Note: the PDK is modified. The flow below ran on IHP SG13G2 with a modified .lib file, in which the cells' delays, pin capacitances and power were randomly rescaled. The results are therefore not those of the original IHP SG13G2. The other PDK files (.lef, .gds, wire RC) are unchanged.

$ cat src/rtl/ram_arb_pkg.sv
// Shared types and default widths for the instruction/data RAM arbiter.
package ram_arb_pkg;

  localparam int unsigned DEF_ADDR_W = 11;
  localparam int unsigned DEF_DATA_W = 32;

  // Arbiter FSM: either free to grant, or waiting for read data.
  typedef enum logic {
    IDLE    = 1'b0,
    RD_WAIT = 1'b1
  } arb_state_e;

  // Requester identity, used both for the grant and for the read owner.
  typedef enum logic {
    REQ_IF = 1'b0,
    REQ_D  = 1'b1
  } req_e;

endpackage

$ cat src/rtl/ram_arbiter.sv
// Two-requester RAM arbiter: instruction fetch (IF) and load/store data (D).
// D has priority; a starvation counter forces an IF grant after STARVE_MAX
// consecutive D grants with a fetch pending. Reads wait RD_LAT cycles for
// ram_rdata, stores complete in the grant cycle.
module ram_arbiter
  import ram_arb_pkg::*;
#(
  parameter int unsigned ADDR_W     = DEF_ADDR_W,
  parameter int unsigned DATA_W     = DEF_DATA_W,
  parameter int unsigned RD_LAT     = 1,
  parameter int unsigned STARVE_MAX = 4
) (
  input  logic              clk,
  input  logic              rst_n,
  // Instruction fetch requester
  input  logic              if_req,
  input  logic [ADDR_W-1:0] if_addr,
  output logic              if_ack,
  output logic              if_rvalid,
  output logic [DATA_W-1:0] if_rdata,
  // Load/store requester
  input  logic              d_req,
  input  logic              d_we,
  input  logic [ADDR_W-1:0] d_addr,
  input  logic [DATA_W-1:0] d_wdata,
  output logic              d_ack,
  output logic              d_rvalid,
  output logic [DATA_W-1:0] d_rdata,
  // RAM side
  output logic [ADDR_W-1:0] ram_addr,
  output logic [DATA_W-1:0] ram_wdata,
  output logic              ram_wren,
  input  logic [DATA_W-1:0] ram_rdata,
  output logic              busy
);

  localparam int unsigned         STREAK_W   = $clog2(STARVE_MAX + 1);
  localparam logic [STREAK_W-1:0] STREAK_MAX = STREAK_W'(STARVE_MAX);
  localparam logic [1:0]          LAT_INIT   = 2'(RD_LAT - 1);

  arb_state_e          state_q, state_d;
  logic [1:0]          lat_q, lat_d;
  req_e                owner_q, owner_d;
  logic [STREAK_W-1:0] streak_q, streak_d;

  // D wins unless a fetch is pending and has already been passed over
  // STARVE_MAX times in a row.
  function automatic req_e arbitrate(input logic                if_pend,
                                     input logic                d_pend,
                                     input logic [STREAK_W-1:0] streak);
    if (d_pend && !(if_pend && streak == STREAK_MAX)) return REQ_D;
    return REQ_IF;
  endfunction

  // State, latency counter, read owner and starvation streak registers.
  // NOTE: sequential state uses non-blocking assignments so every register
  // samples the pre-edge values; reset is asynchronous and drops any read.
  always_ff @(posedge clk or negedge rst_n) begin
    if (!rst_n) begin
      state_q  <= IDLE;
      lat_q    <= 2'd0;
      owner_q  <= REQ_IF;
      streak_q <= '0;
    end else begin
      state_q  <= state_d;
      lat_q    <= lat_d;
      owner_q  <= owner_d;
      streak_q <= streak_d;
    end
  end

  // Arbitration, RAM command generation, read-data return and next state.
  // Every output is held at 0 while rst_n is low, including combinational acks.
  always_comb begin
    // NOTE: every signal gets a default first so no path can infer a latch.
    state_d   = state_q;
    lat_d     = lat_q;
    owner_d   = owner_q;
    streak_d  = streak_q;
    ram_addr  = '0;
    ram_wdata = '0;
    ram_wren  = 1'b0;
    if_ack    = 1'b0;
    d_ack     = 1'b0;
    if_rvalid = 1'b0;
    d_rvalid  = 1'b0;
    if_rdata  = '0;
    d_rdata   = '0;
    busy      = 1'b0;

    if (rst_n) begin
      case (state_q)
        IDLE: begin
          if (d_req || if_req) begin
            if (arbitrate(if_req, d_req, streak_q) == REQ_D) begin
              d_ack    = 1'b1;
              ram_addr = d_addr;
              streak_d = if_req ? streak_q + 1'b1 : '0;
              if (d_we) begin
                // Stores finish at the grant; stay in IDLE for back-to-back.
                ram_wren  = 1'b1;
                ram_wdata = d_wdata;
              end else begin
                state_d = RD_WAIT;
                lat_d   = LAT_INIT;
                owner_d = REQ_D;
              end
            end else begin
              if_ack   = 1'b1;
              ram_addr = if_addr;
              streak_d = '0;
              state_d  = RD_WAIT;
              lat_d    = LAT_INIT;
              owner_d  = REQ_IF;
            end
          end
        end

        RD_WAIT: begin
          busy = 1'b1;
          if (lat_q != 2'd0) begin
            lat_d = lat_q - 2'd1;
          end else begin
            state_d = IDLE;
            if (owner_q == REQ_IF) begin
              if_rvalid = 1'b1;
              if_rdata  = ram_rdata;
            end else begin
              d_rvalid = 1'b1;
              d_rdata  = ram_rdata;
            end
          end
        end

        default: state_d = IDLE;
      endcase
    end
  end

endmodule

$ cat config.mk
export PLATFORM = ihp-sg13g2
export DESIGN_NAME = ram_arbiter
export DESIGN_NICKNAME = d
export VERILOG_FILES = /design/src/rtl/ram_arb_pkg.sv /design/src/rtl/ram_arbiter.sv
export SDC_FILE = /design/constraint.sdc
export NUM_CORES = 1
export LEC_CHECK = 0
export ABC_AREA = 1
export ABC_CLOCK_PERIOD_IN_PS = 800
export BUFFER_PORTS_ARGS = -buffer_cell sg13g2_buf_4
export CAP_MARGIN = 5
export CORE_ASPECT_RATIO = 1.2
export CORE_UTILIZATION = 30
export DETAILED_ROUTE_END_ITERATION = 16
export GPL_TIMING_DRIVEN = 0
export LIB_FILES = /design/modified/sg13g2_stdcell_typ_1p20V_25C.lib
export PLACE_DENSITY = 0.78
export SYNTH_ARGS = -nofsm -noshare
export SYNTH_HDL_FRONTEND = slang
export SYNTH_SLANG_ARGS = --single-unit
$ cat constraint.sdc
create_clock -name clk -period 0.8 [get_ports clk]
set_input_delay 0.04 -clock clk [delete_from_list [all_inputs] [get_ports clk]]
set_output_delay 0.04 -clock clk [all_outputs]
set_load 0.01 [all_outputs]
$ cat ihp-sg13g2_excerpts/config.mk
# From ihp-sg13g2/config.mk (excerpt)
# A value set with ?= is a default, which the design's own settings replace.
export DONT_USE_CELLS += \
sg13g2_lgcp_1 \
sg13g2_sighold \
sg13g2_slgcp_1 \
sg13g2_dfrbp_2
export MIN_ROUTING_LAYER    ?= Metal2
export MAX_ROUTING_LAYER    ?= Metal5
$ cat ihp-sg13g2_excerpts/tech.lef
# From ihp-sg13g2/lef/sg13g2_tech.lef (excerpt)
LAYER Metal2
  TYPE ROUTING ;
  DIRECTION VERTICAL ;
  PITCH 0.48 ;
  WIDTH 0.20 ;
END Metal2
LAYER Metal3
  TYPE ROUTING ;
  DIRECTION HORIZONTAL ;
  PITCH 0.42 ;
  WIDTH 0.20 ;
END Metal3
LAYER Metal4
  TYPE ROUTING ;
  DIRECTION VERTICAL ;
  PITCH 0.48 ;
  WIDTH 0.20 ;
END Metal4
LAYER Metal5
  TYPE ROUTING ;
  DIRECTION HORIZONTAL ;
  PITCH 0.42 ;
  WIDTH 0.20 ;
END Metal5
# From ihp-sg13g2/lef/sg13g2_stdcell.lef (excerpt)
SITE CoreSite
  CLASS CORE ;
  SIZE 0.48 BY 3.78 ;
END CoreSite
$ cat ihp-sg13g2_excerpts/setRC.tcl
# From ihp-sg13g2/setRC.tcl (excerpt)
# Resistance in kohm and capacitance in pF, per um of wire. Final timing uses extracted values instead.
set_layer_rc -layer Metal2 -resistance 2.53519E-03 -capacitance 1.69121E-04
set_layer_rc -layer Metal3 -resistance 1.54329E-03 -capacitance 1.82832E-04
set_layer_rc -layer Metal4 -resistance 6.31424E-04 -capacitance 1.66454E-04
set_layer_rc -layer Metal5 -resistance 6.84051E-04 -capacitance 8.57431E-05
set_wire_rc -signal -resistance 2.07259E-03 -capacitance 1.73072E-04
set_wire_rc -clock -resistance 2.48603E-03 -capacitance 1.44812E-04
$ cat ihp-sg13g2_excerpts/modified/cells.lib
/* modified .lib: these are not the original PDK's values */
/* An excerpt, not the whole library; the values are the modified ones that the flow read. Cells:
   for some kinds of gate, the type with the most total area after synthesis of the first run. Some
   cells of the worst setup path after synthesis of the first run are included. Some of that path's
   arcs have their delay table, with only the index points near the path's slews and loads. The
   other tables are samples, cut to their first index points. Other cells, attributes and tables are
   omitted. */
/* /design/modified/sg13g2_stdcell_typ_1p20V_25C.lib (modified) */
library (sg13g2_stdcell_typ_1p20V_25C) {
  delay_model : table_lookup;
  capacitive_load_unit (1,pf);
  leakage_power_unit : "1pW";
  time_unit : "1ns";
  voltage_unit : "1V";
  nom_voltage : 1.2;
  power_lut_template (POWER_7x7ds1) {
    variable_1 : input_transition_time;
    variable_2 : total_output_net_capacitance;
  }
  lu_table_template (TIMING_DELAY_7x7ds1) {
    variable_1 : input_net_transition;
    variable_2 : total_output_net_capacitance;
  }
  power_lut_template (passive_POWER_7x1ds1) {
    variable_1 : input_transition_time;
  }
  cell (sg13g2_buf_4) {
    area : 14.5152;
    cell_leakage_power : 472.296;
    pin (X) {
      direction : "output";
      function : "A";
      timing () {
        related_pin : "A";
        timing_sense : positive_unate;
        timing_type : combinational;
        cell_fall (TIMING_DELAY_7x7ds1) {
          index_1 ("0.0186, 0.0966, 0.174");
          index_2 ("0.001, 0.0936, 0.156");
          values ( \
            "0.0618202, 0.12538, 0.160438", \
            "0.0988466, 0.163404, 0.198619", \
            "0.12328, 0.189903, 0.225085" \
          );
        }
      }
    }
    pin (A) {
      direction : "input";
      capacitance : 0.00303576;
      rise_capacitance : 0.00316454;
      fall_capacitance : 0.00290699;
    }
  }
  cell (sg13g2_dfrbpq_1) {
    area : 48.9888;
    cell_leakage_power : 740.248;
    pin (Q) {
      direction : "output";
      function : "IQ";
      timing () {
        related_pin : "CLK";
        timing_sense : non_unate;
        timing_type : rising_edge;
        cell_rise (TIMING_DELAY_7x7ds1) {
          index_1 ("0.0186, 0.0966, 0.174");
          index_2 ("0.001, 0.0234");
          values ( \
            "0.190701, 0.270298", \
            "0.236537, 0.316836", \
            "0.267853, 0.348005" \
          );
        }
      }
    }
    pin (CLK) {
      direction : "input";
      capacitance : 0.00243732;
      rise_capacitance : 0.00261303;
      fall_capacitance : 0.00223232;
      internal_power () {
        rise_power (passive_POWER_7x1ds1) {
          index_1 ("0.0186, 0.0966");
          values ( \
            "0.0124829, 0.0120464" \
          );
        }
      }
    }
    pin (D) {
      direction : "input";
      capacitance : 0.00124927;
      rise_capacitance : 0.00124039;
      fall_capacitance : 0.00125815;
    }
    pin (RESET_B) {
      direction : "input";
      capacitance : 0.00447626;
      rise_capacitance : 0.004485;
      fall_capacitance : 0.00446897;
    }
    ff (IQ,IQN) {
      clear : "RESET_B'";
      clocked_on : "CLK";
      next_state : "D";
    }
  }
  cell (sg13g2_inv_1) {
    area : 5.4432;
    cell_leakage_power : 59.853;
    pin (Y) {
      direction : "output";
      function : "!(A)";
      timing () {
        related_pin : "A";
        timing_sense : negative_unate;
        timing_type : combinational;
        cell_fall (TIMING_DELAY_7x7ds1) {
          index_1 ("0.0186, 0.0966, 0.174");
          index_2 ("0.001, 0.0234, 0.039");
          values ( \
            "0.014714, 0.0533897, 0.0788899", \
            "0.0293663, 0.087209, 0.115057", \
            "0.037301, 0.112402, 0.145167" \
          );
        }
      }
      internal_power () {
        related_pin : "A";
        rise_power (POWER_7x7ds1) {
          index_1 ("0.0186, 0.0966, 0.174");
          index_2 ("0.001, 0.0234, 0.039");
          values ( \
            "0.00191315, 0.00246019, 0.00245267", \
            "0.00191258, 0.00215567, 0.00225226", \
            "0.00214376, 0.00208549, 0.00214384" \
          );
        }
      }
    }
    pin (A) {
      direction : "input";
      capacitance : 0.00249468;
      rise_capacitance : 0.0025397;
      fall_capacitance : 0.00244967;
    }
  }
  cell (sg13g2_nand2_1) {
    area : 7.2576;
    cell_leakage_power : 106.432;
    pin (Y) {
      direction : "output";
      function : "!(A*B)";
      timing () {
        related_pin : "B";
        timing_sense : negative_unate;
        timing_type : combinational;
        cell_fall (TIMING_DELAY_7x7ds1) {
          index_1 ("0.0186, 0.0966, 0.174");
          index_2 ("0.001, 0.0234, 0.039");
          values ( \
            "0.0326066, 0.119203, 0.178429", \
            "0.0555158, 0.153506, 0.213461", \
            "0.0687932, 0.182614, 0.245522" \
          );
        }
      }
    }
    pin (A) {
      direction : "input";
      capacitance : 0.00236646;
      rise_capacitance : 0.00240066;
      fall_capacitance : 0.00233226;
    }
    pin (B) {
      direction : "input";
      capacitance : 0.00244206;
      rise_capacitance : 0.00253874;
      fall_capacitance : 0.00234536;
    }
  }
  cell (sg13g2_nor2_1) {
    area : 7.2576;
    cell_leakage_power : 153.408;
    pin (Y) {
      direction : "output";
      function : "!(A+B)";
      internal_power () {
        related_pin : "B";
        rise_power (POWER_7x7ds1) {
          index_1 ("0.0186, 0.0966, 0.174");
          index_2 ("0.001, 0.0234, 0.039");
          values ( \
            "0.00182498, 0.00216632, 0.00216837", \
            "0.00175682, 0.00195938, 0.0019884", \
            "0.00188272, 0.00194131, 0.00195686" \
          );
        }
      }
    }
    pin (A) {
      direction : "input";
      capacitance : 0.0031319;
      rise_capacitance : 0.00310255;
      fall_capacitance : 0.00316126;
    }
    pin (B) {
      direction : "input";
      capacitance : 0.00300663;
      rise_capacitance : 0.00308255;
      fall_capacitance : 0.0029307;
    }
  }
  cell (sg13g2_nor3_1) {
    area : 9.072;
    pin (Y) {
      direction : "output";
      function : "!(A+B+C)";
      timing () {
        related_pin : "B";
        timing_sense : negative_unate;
        timing_type : combinational;
        cell_rise (TIMING_DELAY_7x7ds1) {
          index_1 ("0.0186, 0.0966");
          index_2 ("0.001, 0.0234, 0.039");
          values ( \
            "0.0634826, 0.240447, 0.362167", \
            "0.0858698, 0.266016, 0.388063" \
          );
        }
      }
    }
    pin (A) {
      direction : "input";
      capacitance : 0.00310131;
      rise_capacitance : 0.00305923;
      fall_capacitance : 0.00314337;
    }
    pin (B) {
      direction : "input";
      capacitance : 0.00311293;
      rise_capacitance : 0.00310303;
      fall_capacitance : 0.00312284;
    }
    pin (C) {
      direction : "input";
      capacitance : 0.00298572;
      rise_capacitance : 0.00306547;
      fall_capacitance : 0.00290598;
    }
  }
  cell (sg13g2_o21ai_1) {
    area : 9.072;
    cell_leakage_power : 184.894;
    pin (Y) {
      direction : "output";
      function : "!((A1+A2)*B1)";
      timing () {
        related_pin : "A1";
        timing_sense : negative_unate;
        timing_type : combinational;
        cell_rise (TIMING_DELAY_7x7ds1) {
          index_1 ("0.0186, 0.0966, 0.174");
          index_2 ("0.001, 0.0234, 0.039");
          values ( \
            "0.0574837, 0.192319, 0.284646", \
            "0.0819995, 0.220188, 0.312758", \
            "0.0979402, 0.244038, 0.336947" \
          );
        }
      }
    }
    pin (A1) {
      direction : "input";
      capacitance : 0.0028321;
      rise_capacitance : 0.00290991;
      fall_capacitance : 0.00275429;
    }
    pin (A2) {
      direction : "input";
      capacitance : 0.0028061;
      rise_capacitance : 0.00296313;
      fall_capacitance : 0.00264907;
    }
    pin (B1) {
      direction : "input";
      capacitance : 0.00269609;
      rise_capacitance : 0.00277168;
      fall_capacitance : 0.0026205;
    }
  }
  cell (sg13g2_xnor2_1) {
    area : 14.5152;
    cell_leakage_power : 220.087;
    pin (Y) {
      direction : "output";
      function : "!(A^B)";
      timing () {
        related_pin : "A";
        timing_sense : non_unate;
        timing_type : combinational;
        cell_rise (TIMING_DELAY_7x7ds1) {
          index_1 ("0.0186, 0.0966, 0.174");
          index_2 ("0.001, 0.0234, 0.039");
          values ( \
            "0.0467806, 0.160317, 0.237658", \
            "0.0704665, 0.187981, 0.265636", \
            "0.0851806, 0.211876, 0.290201" \
          );
        }
      }
    }
    pin (A) {
      direction : "input";
      capacitance : 0.00477852;
      rise_capacitance : 0.00480673;
      fall_capacitance : 0.00475031;
    }
    pin (B) {
      direction : "input";
      capacitance : 0.00432506;
      rise_capacitance : 0.00434317;
      fall_capacitance : 0.00430696;
    }
  }
}
The following results are with the modified .lib, not the original.
## Use of the excerpt's cells after synthesis of the first run

Cells by type:

| cell | number | area of all instances (µm²) |
|---|---|---|
| nor2_1 | 90 | 653.2 |
| dfrbpq_1 | 7 | 342.9 |
| inv_1 | 46 | 250.4 |
| o21ai_1 | 12 | 108.9 |
| nand2_1 | 14 | 101.6 |
| buf_4 | 6 | 87.1 |
| nor3_1 | 3 | 27.2 |
| xnor2_1 | 1 | 14.5 |
| types not in the excerpt (11) | 54 | 653.2 |
| all cells | 233 | 2239.0 |

## Worst setup path after synthesis of the first run, arc by arc

Ideal clock, no wire load.

- Path type: reg-to-output
- Clock arrival at the launching flip-flop: 0.0000 ns

Arcs:

| cell | pins | transitions | input slew (ns) | load (pF) | cell delay (ns) |
|---|---|---|---|---|---|
| dfrbpq_1 | CLK to Q | rise to rise | 0.0000 | 0.0128 | 0.2215 |
| nand2_1 | B to Y | rise to fall | 0.0761 | 0.0087 | 0.0821 |
| nor3_1 | B to Y | fall to rise | 0.0612 | 0.0125 | 0.1678 |
| inv_1 | A to Y | rise to fall | 0.1739 | 0.0146 | 0.0828 |
| buf_4 | A to X | fall to fall | 0.0593 | 0.0293 | 0.1007 |
| nor2_1 | B to Y | fall to rise | 0.0377 | 0.0100 | 0.0850 |

- Data arrival time: 0.7399 ns
- Required time: 0.7600 ns
- Setup slack: 0.0201 ns

The following results are with the modified .lib, not the original.
==> results.sh, run 1 <==
export IMPL_outcome="aborted with a tool error"
export IMPL_outcome_stop_stage="clock tree synthesis (4_1_cts)"
export IMPL_firstError="[ERROR DPL-0038] Utilization greater than 100%, impossible to legalize"
export IMPL_chipWidth_um=113.9
export IMPL_synth_mux_area_fraction=0
export IMPL_fraction_of_the_mapped_netlist_area_in_simple_logic_gates=0.5924
export IMPL_yosys_area_top_type_share=0.2917
export IMPL_synth_area_top_cells="nor2_1 (29%), nor2b_2 (16%), dfrbpq_1 (15%)"
export IMPL_die_height_um=129.6
export IMPL_most_area_hungry_cell_type_in_the_yosys_netlist="nor2_1"
export IMPL_synth_warnings=1
export IMPL_synth_fp_nets=324
export IMPL_cts_root_buffer_cell="buf_4"
export IMPL_syn_mean_instance_area_sq_um=9.609
export IMPL_core_rowCount=24
export IMPL_initial_cell_density_of_the_core=0.3154
export IMPL_cts_setup_buffers=37
export IMPL_io_buffer_count=203
export IMPL_area_fraction_in_compound_gates_after_synthesis=0.04862
export IMPL_detailed_place_hpwl_um=10240
export IMPL_top_level_ports=204
export IMPL_synth_flop_cell="dfrbpq_1"
export IMPL_yosys_register_bits=7
export IMPL_sequential_fraction_of_the_synthesis_area=0.1532
export IMPL_postCtsHoldBufs=0
export IMPL_cts_resized_gates=251
export IMPL_clkSinkCount=7
export IMPL_gp_congestion=0.6056
export IMPL_synthesis_area_sq_um=2239
export IMPL_syn_inst=233
export IMPL_largest_family_of_logic_cells_by_synthesized_area="simple AND/OR/NAND/NOR gates"
export IMPL_numCtsBuffers=3
export IMPL_parity_gate_share_of_the_synthesized_area_counting_xor_and_xnor_cells=0.01297
export IMPL_synthDistinctLibCells=19
export IMPL_clk_path_buf_depth=2
export IMPL_clock_tree_htree_level_count=1
[cells by family after synthesis]
group           after synthesis
compound gates               12
xor+xnor                      2
buf+inv                      58
flops                         7
simple gates                154
[synthesized netlist by cell type (3+ instances only)]
cell type	number
o21ai_1	12
dfrbpq_1	7
nand3_1	5
nor2_1	90
nand2_2	3
nand2_1	14
nor2b_1	5
nor3_1	3
buf_4	6
buf_8	3
inv_1	46
nor2b_2	29
[per-stage QoR]
step           setup TNS (ps)  cells  worst slack (ps)  instance area (sq um)
2_1_floorplan               0    233             20.06                   2239
3_3_place_gp            -7879    436            -118.3                   5186
3_5_place_dp           -26040    450            -352.9                   5287
==> run 2, diff against run 1 <==
- ABC_CLOCK_PERIOD_IN_PS: 800 -> 1050
- CORE_ASPECT_RATIO: 1.2 -> unset
- CORE_UTILIZATION: 30 -> 25
- PLACE_DENSITY: 0.78 -> unset
- PLACE_DENSITY_LB_ADDON: unset -> 0.15
- clock period: 0.8 -> 1.05 ns (I/O delays scaled with it)
The following results are with the modified .lib, not the original.
==> run 2 against run 1 <==
The flow now finishes, with violations (setup timing). Synthesized cell count did not move. Synthesized area did not move.
==> results.sh, run 2 <==
export IMPL_outcome="finished, violations left"
export IMPL_failed_checks="setup timing"
export IMPL_top_level_ports=204
export IMPL_worstHoldPathType="primary input to register"
export IMPL_synth_area_top_cells="nor2_1 (29%), nor2b_2 (16%), dfrbpq_1 (15%)"
export IMPL_worst_r2r_path_depth=7
export IMPL_share_of_final_layout_standard_cells_stronger_than_drive_strength_1=0.6955
export IMPL_total_power_mw=1.820
export IMPL_maximum_fanout_along_the_worst_path=6
export IMPL_grt_first_pass_wirelength_um=16750
export IMPL_drc=0
export IMPL_final_period_utilization=1.025
export IMPL_critical_path_cell_chain="nand2_2, inv_2, nand2_2, nand2_2, nor2_2, nand2_2, buf_8, buf_8, nor2b_2, buf_8"
export IMPL_path_class="register to output pin"
export IMPL_route_vias_total=2165
export IMPL_area_growth_syn_to_layout_pct=201.7
export IMPL_syn_mean_instance_area_sq_um=9.609
export IMPL_finalWorstPathRequiredPeriod_ps=1077
export IMPL_die_height_um=129.6
export IMPL_detailed_place_hpwl_um=10160
export IMPL_clk_path_buf_depth=2
export IMPL_fillers=353
export IMPL_clock_tree_htree_level_count=1
export IMPL_placed_cells=450
export IMPL_final_common_cell="buf_4"
export IMPL_critical_path_max_stage_delay_ps=220
export IMPL_rsz0062_at_grt="true"
export IMPL_most_common_layout_cells="buf_4 (156), buf_8 (66), nor2_2 (55)"
export IMPL_r2r_setup_slack_ps=190
export IMPL_hold_viol_final=0
export IMPL_drt_iter0_markers=107
export IMPL_cp_slowest_cell="dfrbpq_2"
export IMPL_most_area_hungry_cell_type_in_the_yosys_netlist="nor2_1"
export IMPL_slew_viol_final=0
export IMPL_ir_drop_mv=6.580
export IMPL_wirelength_um=12250
export IMPL_chipWidth_um=129.6
export IMPL_dr_wl_metal4_um=148
export IMPL_wire_length_on_metal3_um=5483
export IMPL_sequential_fraction_of_the_synthesis_area=0.1532
export IMPL_synth_flop_cell="dfrbpq_1"
export IMPL_synth_warnings=1
export IMPL_numCtsBuffers=3
export IMPL_num_nets_final=578
export IMPL_layout_setup_ws_ps=-26.53
export IMPL_source_of_the_worst_register_to_register_timing_path="state_q"
export IMPL_cts_root_buffer_cell="buf_4"
export IMPL_pre_cts_ws_ps=-100.1
export IMPL_synthDistinctLibCells=19
export IMPL_routed_via_density=4.455
export IMPL_critical_path_startpoint_type="register"
export IMPL_worstPathArrival_ps=1020
export IMPL_cellPowerDensity_nw_per_um2=269.4
export IMPL_crit_path_frequent_cell="nand2_2"
export IMPL_cp_data_required_time_ps=1000
export IMPL_timing_max_slew_rel_slack=0.9309
export IMPL_end_kind="output pin"
export IMPL_yosys_area_top_type_share=0.2917
export IMPL_well_tap_count=0
export IMPL_instances_no_fill=486
export IMPL_timing_max_cap_violations=0
export IMPL_setup_worst_path_start="streak_q[2]"
export IMPL_postCtsHoldBufs=0
export IMPL_core_rowCount=24
export IMPL_grt_antenna_before_repair=0
export IMPL_yosys_register_bits=7
export IMPL_synth_most_common_cell="nor2_1"
export IMPL_power_static_leakage_nw=338.7
export IMPL_synthesis_area_sq_um=2239
export IMPL_timing_critical_path_buf_inv=4
export IMPL_worstMarginPinSlew_ps=173.3
export IMPL_metal2Wirelength_um=6614
export IMPL_io_buffer_count=203
export IMPL_largest_register="streak_q"
export IMPL_syn_inst=233
export IMPL_synth_common_cells="nor2_1 (90), inv_1 (46), nor2b_2 (29)"
export IMPL_first_pass_iters=4
export IMPL_clkSinkCount=7
export IMPL_timing_hold_ws_ps=137.7
export IMPL_initial_cell_density_of_the_core=0.2623
export IMPL_timing_critical_path_to="ram_wdata[22]"
export IMPL_worst_path_stages=10
export IMPL_synth_fp_nets=324
export IMPL_cts_tree="built"
export IMPL_routed_wire_length_per_instance_um=25.20
export IMPL_antenna_violating_nets_left=0
export IMPL_grt_pass1_vias=2190
export IMPL_fmax_mhz=928.9
export IMPL_worstSkewPairLatency_ps=160
export IMPL_gp_congestion=0.6114
export IMPL_largest_registers="streak_q (3), lat_q (2)"
export IMPL_design_die_area_sq_um=16810
export IMPL_grtUsageTotal=0.08987
export IMPL_regArea_sq_um=353.8
export IMPL_grt_overflow_total=0
export IMPL_max_fanout_violation_count=0
export IMPL_multi_input_area_sq_um=1689
export IMPL_setup_viol=29
export IMPL_largest_register_ff_count=3
export IMPL_worst_reg2reg_endpoint="streak_q[1]"
export IMPL_floorplan_core_area_sq_um=8535
export IMPL_critical_path_top_delay_family="simple AND/OR/NAND/NOR gates"
export IMPL_clkTransAtPathRegs_ps=30
export IMPL_diodes=0
export IMPL_grt_start_max_net_pins=9
export IMPL_clock_skew_ps=1.507
[run 2: through the flow]
stage	utilization	TNS (ps)	cell area (sq um)
6_report	0.7915	-359.0	6755
5_1_grt	0.7915	-4230	6755
4_1_cts	0.6994	-918.6	5969
3_5_place_dp	0.6195	-4495	5287
3_3_place_gp	0.6076	0	5186
2_1_floorplan	-	0	2239
[run 2: worst min path at each step]
stage | startpoint | end | slack, ps | cells past startpoint
after floorplan | rst_n | lat_q[1] | 160 | 2
after global placement | rst_n | lat_q[1] | 270 | 3
after detailed placement | ram_rdata[25] | if_rdata[25] | 290 | 4
after CTS | d_we | owner_q | 140 | 4
after global routing | d_we | owner_q | 150 | 4
final | d_we | owner_q | 140 | 4
[run 2: logic make-up after synthesis]
family	synth area share
simple gates	0.5924
buf+inv	0.1929
xor+xnor	0.01297
compound gates	0.04862
flops	0.1532
[run 2: final cells by class]
cell class | count | area share
plain buffers | 12 | 0.03492
repair buffers | 249 | 0.6151
clock inverters | 1 | 0.0008058
clock buffers | 3 | 0.006446
multi-input cells | 168 | 0.2501
inverters | 46 | 0.04029
flip-flops and latches | 7 | 0.05238
[run 2: tightest hold or removal path, stage by stage]
cell and delay [ps]:
buf_4 70, nor3_1 40, o21ai_1 80, inv_1 20
[run 2: repair_timing]
action / in CTS / in global routing
endpoints found under the setup margin: 99 / 89
gates resized for setup: 80 / 101
setup buffers: 13 / 19
pin swaps: 7 / 7
[run 2: metal layers]
layer   global-route usage  share of wire  vias up
Metal1                   -              -     1186
Metal2              0.2202           0.54      947
Metal3              0.1481           0.45       32
Metal4                   0          0.012        0
Metal5                   0              0        -
[run 2: power breakdown]
| group | internal (mW) | switching [mW] |
|---|---|---|
| combinational | 0.740 | 0.420 |
| clock | 0.110 | 0.0590 |
| sequential | 0.474 | 0.0173 |
| total | 1.32 | 0.496 |
Note: power is estimated with default switching activity, not from simulation.
==> run 3, diff against run 2 <==
- CORE_AREA: unset -> 18 18 109 112
- CORE_UTILIZATION: 25 -> unset
- CTS_BUF_LIST: unset -> sg13g2_buf_16
- DIE_AREA: unset -> 0 0 127 130
The following results are with the modified .lib, not the original.
==> run 3 against run 2 <==
Register-to-register slack got worse by 20 ps. Sequential cell count stayed put. Critical path type unchanged. Clock power rose to 3.0 times the previous value. Critical endpoint is now ram_wdata[9]. Count of clock-buffer cells in the layout did not move. The flow now finishes without violations. Highest routed layer unchanged.
==> results.sh, run 3 (synthesized netlist as in run 2, its figures left out) <==
export IMPL_outcome="finished clean"
export IMPL_setup_viol=0
export IMPL_grt_overflow_total=0
export IMPL_total_negative_slack_for_setup_checks_ps=0
export IMPL_route_vias_total=2062
export IMPL_core_rowCount=24
export IMPL_well_tap_count=0
export IMPL_diodes=0
export IMPL_design_die_area_sq_um=16510
export IMPL_grtUsageTotal=0.08802
export IMPL_fmax_mhz=981.3
export IMPL_clock_skew_ps=0.8898
export IMPL_io_buffer_count=203
export IMPL_most_common_layout_cells="buf_4 (186), nor2_1 (86), inv_1 (44)"
export IMPL_cell_internal_power_dissipation_mw=1.499
export IMPL_final_period_utilization=0.9705
export IMPL_antenna_violating_nets_left=0
export IMPL_power_static_leakage_nw=352.0
export IMPL_floorplan_core_area_sq_um=8230
export IMPL_chipWidth_um=127
export IMPL_grt_pass1_vias=2082
export IMPL_grt_start_max_net_pins=9
export IMPL_rsz0062_at_grt="true"
export IMPL_maximum_fanout_along_the_worst_path=8
export IMPL_layout_setup_ws_ps=30.99
export IMPL_wirelength_um=11990
export IMPL_sequential_fraction_of_design_power=0.253
export IMPL_clk_path_buf_depth=2
export IMPL_timing_max_slew_rel_slack=0.9373
export IMPL_area_growth_syn_to_layout_pct=172.9
export IMPL_first_pass_iters=4
export IMPL_initial_cell_density_of_the_core=0.2720
export IMPL_fillers=369
export IMPL_instances_no_fill=468
export IMPL_grt_first_pass_wirelength_um=15850
export IMPL_drc=0
export IMPL_largest_registers="streak_q (3), lat_q (2)"
export IMPL_worstHoldPathType="primary input to register"
export IMPL_gp_congestion=0.6145
export IMPL_worstSkewPairLatency_ps=110
export IMPL_timing_critical_path_to="ram_wdata[9]"
export IMPL_routed_via_density=4.406
export IMPL_worstPathArrival_ps=970
export IMPL_combPwrFrac=0.486
export IMPL_ir_drop_mv=8.850
export IMPL_cts_tree="built"
export IMPL_finalWorstPathRequiredPeriod_ps=1019
export IMPL_share_of_final_layout_standard_cells_stronger_than_drive_strength_1=0.6068
export IMPL_worst_r2r_path_depth=7
export IMPL_cp_data_required_time_ps=1000
export IMPL_drt_iter0_markers=80
export IMPL_cts_root_buffer_cell="buf_16"
export IMPL_clock_tree_htree_level_count=1
export IMPL_worstMarginPinSlew_ps=157.3
export IMPL_end_kind="output pin"
export IMPL_total_switching_power_mw=0.4609
export IMPL_num_nets_final=560
export IMPL_largest_register="streak_q"
export IMPL_power_share_clock=0.261
export IMPL_detailed_place_hpwl_um=10210
export IMPL_placed_cells=450
export IMPL_source_of_the_worst_register_to_register_timing_path="state_q"
export IMPL_numCtsBuffers=3
export IMPL_multi_input_area_sq_um=1508
export IMPL_top_level_ports=204
export IMPL_worst_reg2reg_endpoint="lat_q[1]"
export IMPL_regArea_sq_um=352.0
export IMPL_setup_worst_path_start="streak_q[2]"
export IMPL_max_fanout_violation_count=0
export IMPL_path_class="register to output pin"
export IMPL_slew_viol_final=0
export IMPL_critical_path_startpoint_type="register"
export IMPL_pre_cts_ws_ps=-110.8
export IMPL_grt_antenna_before_repair=0
export IMPL_postCtsHoldBufs=0
export IMPL_final_common_cell="buf_4"
export IMPL_timing_max_cap_violations=0
export IMPL_hold_viol_final=0
export IMPL_routed_wire_length_per_instance_um=25.62
export IMPL_r2r_setup_slack_ps=170
export IMPL_die_height_um=130
export IMPL_net_switching_share_of_the_total_power=0.2351
export IMPL_clkSinkCount=7
export IMPL_clkTransAtPathRegs_ps=20
export IMPL_finalCoreUtilization=0.7423
export IMPL_largest_register_ff_count=3
export IMPL_cellPowerDensity_nw_per_um2=320.9
-- run 3: cell type report --
type	count	area share
buffer	11	0.02881
clock buffer	3	0.02228
clock inverter	1	0.0008910
inverter	46	0.04188
multi-input combinational	168	0.2468
sequential	7	0.05762
timing repair buffer	232	0.6017
-- run 3: per-layer routing --
metal / track usage / share of wire / up-vias / wire (um)
Metal5: 0 / 0 / - / 0
Metal3: 0.1472 / 0.46 / 23 / 5546
Metal2: 0.2109 / 0.52 / 893 / 6242
Metal1: - / - / 1146 / -
Metal4: 0 / 0.017 / 0 / 199
-- run 3: timing repair --
action | in CTS | in global routing
pin swaps | 3 | 7
setup endpoints to repair | 80 | 89
resized for setup | 27 | 60
setup buffers | 7 | 8
-- run 3: per-stage QoR --
step | power, mW | hold slack (ps) | area, sq um
floorplan | 0.7912 | 156.4 | 2239
global placement | 1.284 | 283.5 | 5186
detailed placement | 1.316 | 289.3 | 5287
CTS | 1.869 | 201.2 | 5577
global route | 2.050 | 225.3 | 6109
finish | 1.960 | 204.3 | 6109
-- run 3: power groups by stage --
| stage | registers (mW) | clock network (mW) | logic [mW] |
|---|---|---|---|
| floorplan | 0.486 | 0 | 0.305 |
| global route | 0.500 | 0.528 | 1.02 |
| detailed placement | 0.492 | 0 | 0.824 |
| finish | 0.497 | 0.511 | 0.953 |
| CTS | 0.494 | 0.517 | 0.857 |
| global placement | 0.490 | 0 | 0.794 |
-- run 3: critical path, stage by stage (launching register included) --
cell and delay [ps]:
dfrbpq_2 220, nand2_2 30, inv_2 20, nand2_2 30, nand2_2 60, nor2_2 60, nand2_2 100, buf_8 110
buf_16 80, nor2b_2 60, buf_8 80
-- run 3: worst min-delay path by stage --
stage                      start     endpoint  cells past startpoint
floorplan                  rst_n     lat_q[1]                      2
global placement           rst_n     lat_q[1]                      3
detailed placement  ram_rdata[7]  if_rdata[7]                      4
CTS                         d_we      owner_q                      4
global route                d_we      owner_q                      4
finish                    if_req  streak_q[0]                      4
